## src/rtl/vol_step_ctrl.sv

```systemverilog
// Volume button controller: turns vol-/vol+ presses into a saturating level with
// hold-to-repeat, and pushes every new level to the config path over a req/ack channel.
module vol_step_ctrl #(
  parameter int VOL_W         = 4,
  parameter int VOL_MAX       = 15,
  parameter int VOL_DEFAULT   = 8,
  parameter int HOLD_DELAY    = 12500000,
  parameter int REPEAT_PERIOD = 2500000
) (
  input  logic             i_clk,
  input  logic             i_rst,
  input  logic             i_btn_minus,
  input  logic             i_btn_plus,
  output logic [VOL_W-1:0] o_vol,
  output logic             o_wr_req,
  output logic [7:0]       o_wr_data,
  input  logic             i_wr_ack,
  output logic             o_busy,
  output logic [1:0]       o_dbg_state
);

  localparam int CNT_MAX = (HOLD_DELAY > REPEAT_PERIOD) ? HOLD_DELAY : REPEAT_PERIOD;
  localparam int CNT_W   = $clog2(CNT_MAX + 1);

  localparam logic [CNT_W-1:0] HOLD_LOAD = CNT_W'(HOLD_DELAY - 1);
  localparam logic [CNT_W-1:0] REP_LOAD  = CNT_W'(REPEAT_PERIOD - 1);
  localparam logic [VOL_W-1:0] VOL_TOP   = VOL_W'(VOL_MAX);
  localparam logic [VOL_W-1:0] VOL_RST   = VOL_W'(VOL_DEFAULT);

  typedef enum logic [1:0] {
    ST_IDLE   = 2'd0,
    ST_HOLD   = 2'd1,
    ST_REPEAT = 2'd2,
    ST_LOCK   = 2'd3
  } state_t;

  state_t           state_q, state_d;
  logic [CNT_W-1:0] cnt_q, cnt_d;
  logic             dir_q, dir_d;
  logic [VOL_W-1:0] vol_q, vol_d;
  logic             pending_q, pending_d;
  logic             req_q, req_d;
  logic [7:0]       data_q, data_d;

  logic plus_p, minus_p, held_p, other_p;
  logic step_en, step_up, vol_changed;

  // Handshake: o_wr_req rises with o_wr_data already valid, both hold steady until
  // the cycle i_wr_ack is sampled high, and req then drops for at least one cycle.
  // i_wr_ack seen while o_wr_req is low has no effect.
  always_comb begin
    plus_p    = ~i_btn_plus;
    minus_p   = ~i_btn_minus;
    held_p    = dir_q ? plus_p  : minus_p;
    other_p   = dir_q ? minus_p : plus_p;
    state_d   = state_q;
    cnt_d     = cnt_q;
    dir_d     = dir_q;
    step_en   = 1'b0;
    step_up   = dir_q;

    case (state_q)
      ST_IDLE: begin
        if (plus_p && minus_p) begin
          state_d = ST_LOCK;
        end else if (plus_p || minus_p) begin
          step_en = 1'b1;
          step_up = plus_p;
          dir_d   = plus_p;
          cnt_d   = HOLD_LOAD;
          state_d = ST_HOLD;
        end
      end
      ST_HOLD, ST_REPEAT: begin
        if (!held_p) begin
          state_d = ST_IDLE;
        end else if (other_p) begin
          state_d = ST_LOCK;
        end else if (cnt_q == '0) begin
          step_en = 1'b1;
          cnt_d   = REP_LOAD;
          state_d = ST_REPEAT;
        end else begin
          cnt_d = cnt_q - CNT_W'(1);
        end
      end
      ST_LOCK: begin
        if (!plus_p && !minus_p) state_d = ST_IDLE;
      end
      default: state_d = ST_IDLE;
    endcase

    vol_d = vol_q;
    if (step_en) begin
      if (step_up && (vol_q != VOL_TOP))       vol_d = vol_q + VOL_W'(1);
      else if (!step_up && (vol_q != '0))      vol_d = vol_q - VOL_W'(1);
    end
    vol_changed = (vol_d != vol_q);

    // A change that lands while a request is in flight only marks pending, so
    // intermediate levels collapse into one follow-up write.
    req_d     = req_q;
    data_d    = data_q;
    pending_d = pending_q | vol_changed;
    if (req_q) begin
      if (i_wr_ack) req_d = 1'b0;
    end else if (pending_q) begin
      req_d     = 1'b1;
      data_d    = 8'(vol_q);
      pending_d = vol_changed;
    end
  end

  always_ff @(posedge i_clk or posedge i_rst) begin
    if (i_rst) begin
      state_q   <= ST_IDLE;
      cnt_q     <= '0;
      dir_q     <= 1'b0;
      vol_q     <= VOL_RST;
      pending_q <= 1'b1;
      req_q     <= 1'b0;
      data_q    <= '0;
    end else begin
      state_q   <= state_d;
      cnt_q     <= cnt_d;
      dir_q     <= dir_d;
      vol_q     <= vol_d;
      pending_q <= pending_d;
      req_q     <= req_d;
      data_q    <= data_d;
    end
  end

  assign o_vol       = vol_q;
  assign o_wr_req    = req_q;
  assign o_wr_data   = data_q;
  assign o_busy      = req_q | pending_q;
  assign o_dbg_state = state_q;

endmodule

```

## config.mk

```make
export PLATFORM = asap7
export DESIGN_NAME = vol_step_ctrl
export DESIGN_NICKNAME = d
export VERILOG_FILES = /design/src/rtl/vol_step_ctrl.sv
export SDC_FILE = /design/constraint.sdc
export NUM_CORES = 1
export LEC_CHECK = 0
export ABC_AREA = 1
export BUFFER_PORTS_ARGS = -buffer_cell BUFx4_ASAP7_75t_R
export CAP_MARGIN = 20
export CORE_MARGIN = 1.5
export CORE_UTILIZATION = 50
export CORNER = TC
export DETAILED_ROUTE_END_ITERATION = 8
export GPL_TIMING_DRIVEN = 0
export PLACE_DENSITY_LB_ADDON = 0.1
export SLEW_MARGIN = 20
export SYNTH_ARGS = -nofsm -noshare
export SYNTH_HDL_FRONTEND = slang
export SYNTH_SLANG_ARGS = --single-unit
```

## constraint.sdc

```tcl
# times in ps, capacitances in fF
create_clock -name i_clk -period 345 [get_ports i_clk]
set_clock_uncertainty 15 [all_clocks]
set_input_delay 69 -clock i_clk [delete_from_list [all_inputs] [get_ports i_clk]]
set_output_delay 69 -clock i_clk [all_outputs]
set_load 2 [all_outputs]
```

==> summary.txt <==
Run status
  • Status: completed

Power
  • Sw frac: 46.3%
  • Part of the power in combinational logic: 56.1%
  • Worst IR Drop VDD: 2.99 mV
  • Cell internal pwr: roughly 0.31 mW
  • Psw: 0.270 mW
  • LEAKAGE: 31.2 nW
  • Clock power share: roughly 14%
  • PwrDens: 13,800 nW/um2
  • Total power: 0.584 mW
  • Sequential fraction of design power: 29.7%

Setup path
  • Critical path type: reg2reg
  • Kind of end point of the critical path: flop
  • R2R setup slack: 12 ps
  • Worst EP arrival: 353 ps
  • WP data required: 365 ps
  • Crit-path max FO: 7
  • Critical Path Source Type: flop

Placement
  • Routability congestion estimate: 0.519
  • Post-DP HPWL: 450 um
  • IO buf count: 16

Route
  • Final ANT Viol Nets: 0
  • Final WL: slightly below 600 um
  • Pre-Repair DR Iteration Count: 3
  • DRC errors left: 0
  • Via Count: between 2,000 and 2,500
  • Vias per inst: 6.04
  • Drt wl/cell: 1.48 um
  • Iteration-0 DRC Markers: 40

STA
  • Min Hold Slack: 13.8 ps
  • Final Cycle Share: 96.5%
  • Worst-margin pin slew: 76.3 ps
  • Setup TNS: 0 ps
  • Final setup viols: 0
  • Max Fclk: 3.00 GHz
  • Final hold vios: 0
  • Max-slew headroom: 76.2%
  • Tmin final: 333 ps
  • Fin. max-slew vios: 0

Synth
  • Synth Cell Area: 35.4 um2
  • Mapped Cells: around 260
  • Seq/Total Area, Yosys: 39.6%
  • Synth Register Bits: 37
  • Ys Warns: 1
  • Post-Syn Area per Cell: 0.136 um2
  • Yosys cell types: 28

Floorplan
  • Die area: 130 um2
  • Die height: 11.4 um
  • Ports: 21
  • Starting Density: 52.2%
  • Horiz. Die Dim: about 11 um
  • Row count: 30
  • Core ar.: 67.8 um2

Min path
  • HP Class: in2async

Finish
  • Nets: roughly 340
  • Synthesis-to-layout area growth: 19.2%
  • Fin util: roughly 62%
  • Share of cells above drive strength 1: 26.0%
  • # diodes: 0

Clock network
  • Sink Count: 37
  • Clk pin slew, worst setup/hold paths: 35 ps
  • TritonCTS buffer count: 5
  • Root cell of the clock tree: BUFx2
  • Skew-Pair Late Insertion Delay: 53 ps
  • Max Buffers Root-to-Sink: 2
  • Htree depth: 2
  • PostCTS Resize Cnt: 0
  • CTS tree: built

GRT
  • Global-route wire length before repair: 985 um
  • GRT Residual Overflow: 0
  • Vias in the first global route: 2,129
  • Pin count of the biggest net entering global routing: 25
  • GRT Overall Usage: 5.61%

Flow run
  • Max Cap Viol: 0
synthesized netlist by cell type:
master / number / share of area, %
INVx2: 4 / 0.66
INVx3: 1 / 0.21
AOI22x1: 6 / 2.5
NAND3x1: 4 / 1.8
AND4x1: 1 / 0.29
AOI21x1: 18 / 5.9
NOR3x1: 3 / 1.4
NAND2x2: 7 / 2.9
NOR2x1: 22 / 5.4
AND4x2: 1 / 0.33
AO21x1: 21 / 5.2
TIELOx1: 1 / 0.12
AND3x2: 1 / 0.29
XOR2x2: 5 / 2.3
AND2x2: 15 / 3.7
DFFASRHQNx1: 37 / 40
NAND2x1: 34 / 8.4
INVx1: 31 / 3.8
AND3x1: 5 / 1.2
OAI22x1: 4 / 1.6
OAI21x1: 17 / 5.6
NOR2x2: 4 / 1.6
OA21x2: 7 / 2.0
XNOR2x2: 2 / 0.91
TIEHIx1: 1 / 0.12
BUFx3: 2 / 0.49
BUFx2: 5 / 1.0
OR3x1: 2 / 0.49
placed cells by master (no fill, tap or decap), drive strengths merged:
| cell | instances |
|---|---|
| AND2 | 15 |
| AND3 | 6 |
| AND4 | 2 |
| AO21 | 21 |
| AOI21 | 18 |
| AOI22 | 6 |
| BUF | 38 |
| DFFASRHQN | 37 |
| INV | 36 |
| NAND2 | 41 |
| NAND3 | 4 |
| NOR2 | 26 |
| NOR3 | 3 |
| OA21 | 7 |
| OAI21 | 17 |
| OAI22 | 4 |
| OR3 | 2 |
| TIEHI | 37 |
| TIELO | 4 |
| XNOR2 | 2 |
| XOR2 | 5 |
cells by family after synthesis:
family | share of synthesized area [%]
buffers and inverters | 6.22
flip-flops | 39.6
other | 0.247
AND/OR/NAND/NOR | 27.9
AO/OA/AOI/OAI | 22.9
XOR/XNOR | 3.17
layer usage:
layer / wire, um / global-route usage [%] / vias to the layer above
M5: 13 / 1.48 / 0
M6: 0 / 0 / 0
M1: - / - / 936
M7: 0 / 0 / -
M2: 240 / 13.5 / 1316
M4: 39 / 1.61 / 20
M3: 285 / 10.8 / 89
critical path: stages (launching register included):
cell and delay, ps:
DFFASRHQNx1 81, NAND2x2 27, NOR2x2 25, NAND2x2 28, NOR2x2 26, NAND2x2 30, AOI21x1 31, INVx3 17
OAI21x1 15, NAND2x2 12
power by group through the flow:
| stage | combinational (mW) | sequential [mW] | clock, mW |
|---|---|---|---|
| after floorplan | 0.262 | 0.175 | 0 |
| after global placement | 0.323 | 0.177 | 0 |
| after detailed placement | 0.325 | 0.177 | 0 |
| after CTS | 0.326 | 0.174 | 0.0845 |
| after global routing | 0.345 | 0.176 | 0.0896 |
| final | 0.328 | 0.173 | 0.0832 |
layout make-up:
type	count	area, um2
Tap cell	60	1.75
Fill cell	393	25.6
Multi-Input combinational cell	179	19.1
Tie cell	41	1.79
Sequential cell	37	14.0
Clock buffer	8	0.846
Buffer	7	0.539
Timing Repair Buffer	23	2.48
Inverter	36	1.68
flip-flops by register name, summed over array words and instances, names as in the netlist:
| name | count |
|---|---|
| pending_q | 1 |
| o_wr_req | 1 |
| o_vol | 4 |
| cnt_q | 24 |
| o_dbg_state | 2 |
| dir_q | 1 |
| o_wr_data | 4 |
worst paths after layout:
check                           cells past startpoint   endpoint      from
worst max-delay path                                9   o_vol[2]  cnt_q[0]
worst min-delay path                                2  cnt_q[18]     i_rst
worst max register to register                      9   o_vol[2]  cnt_q[0]
worst min register to register                      1   cnt_q[7]  cnt_q[7]
max in group asynchronous                           3   o_vol[3]     i_rst
min in group i_clk                                  3   o_wr_req  i_wr_ack
repair_timing:
item                                    CTS  global route
endpoints found under the setup margin    0             3
hold buffers                              0             0
setup buffers                             0             6
per-stage QoR:
stage	area [um2]	setup WS, ps	std cells
floorplan	37.1	34.8	300
global placement	40.5	7.35	376
detailed placement	40.8	8.39	377
CTS	41.7	2.49	385
global route	42.2	-1.22	391
finish	42.2	12.1	391
No activity file was read; power rests on OpenSTA's default activity.
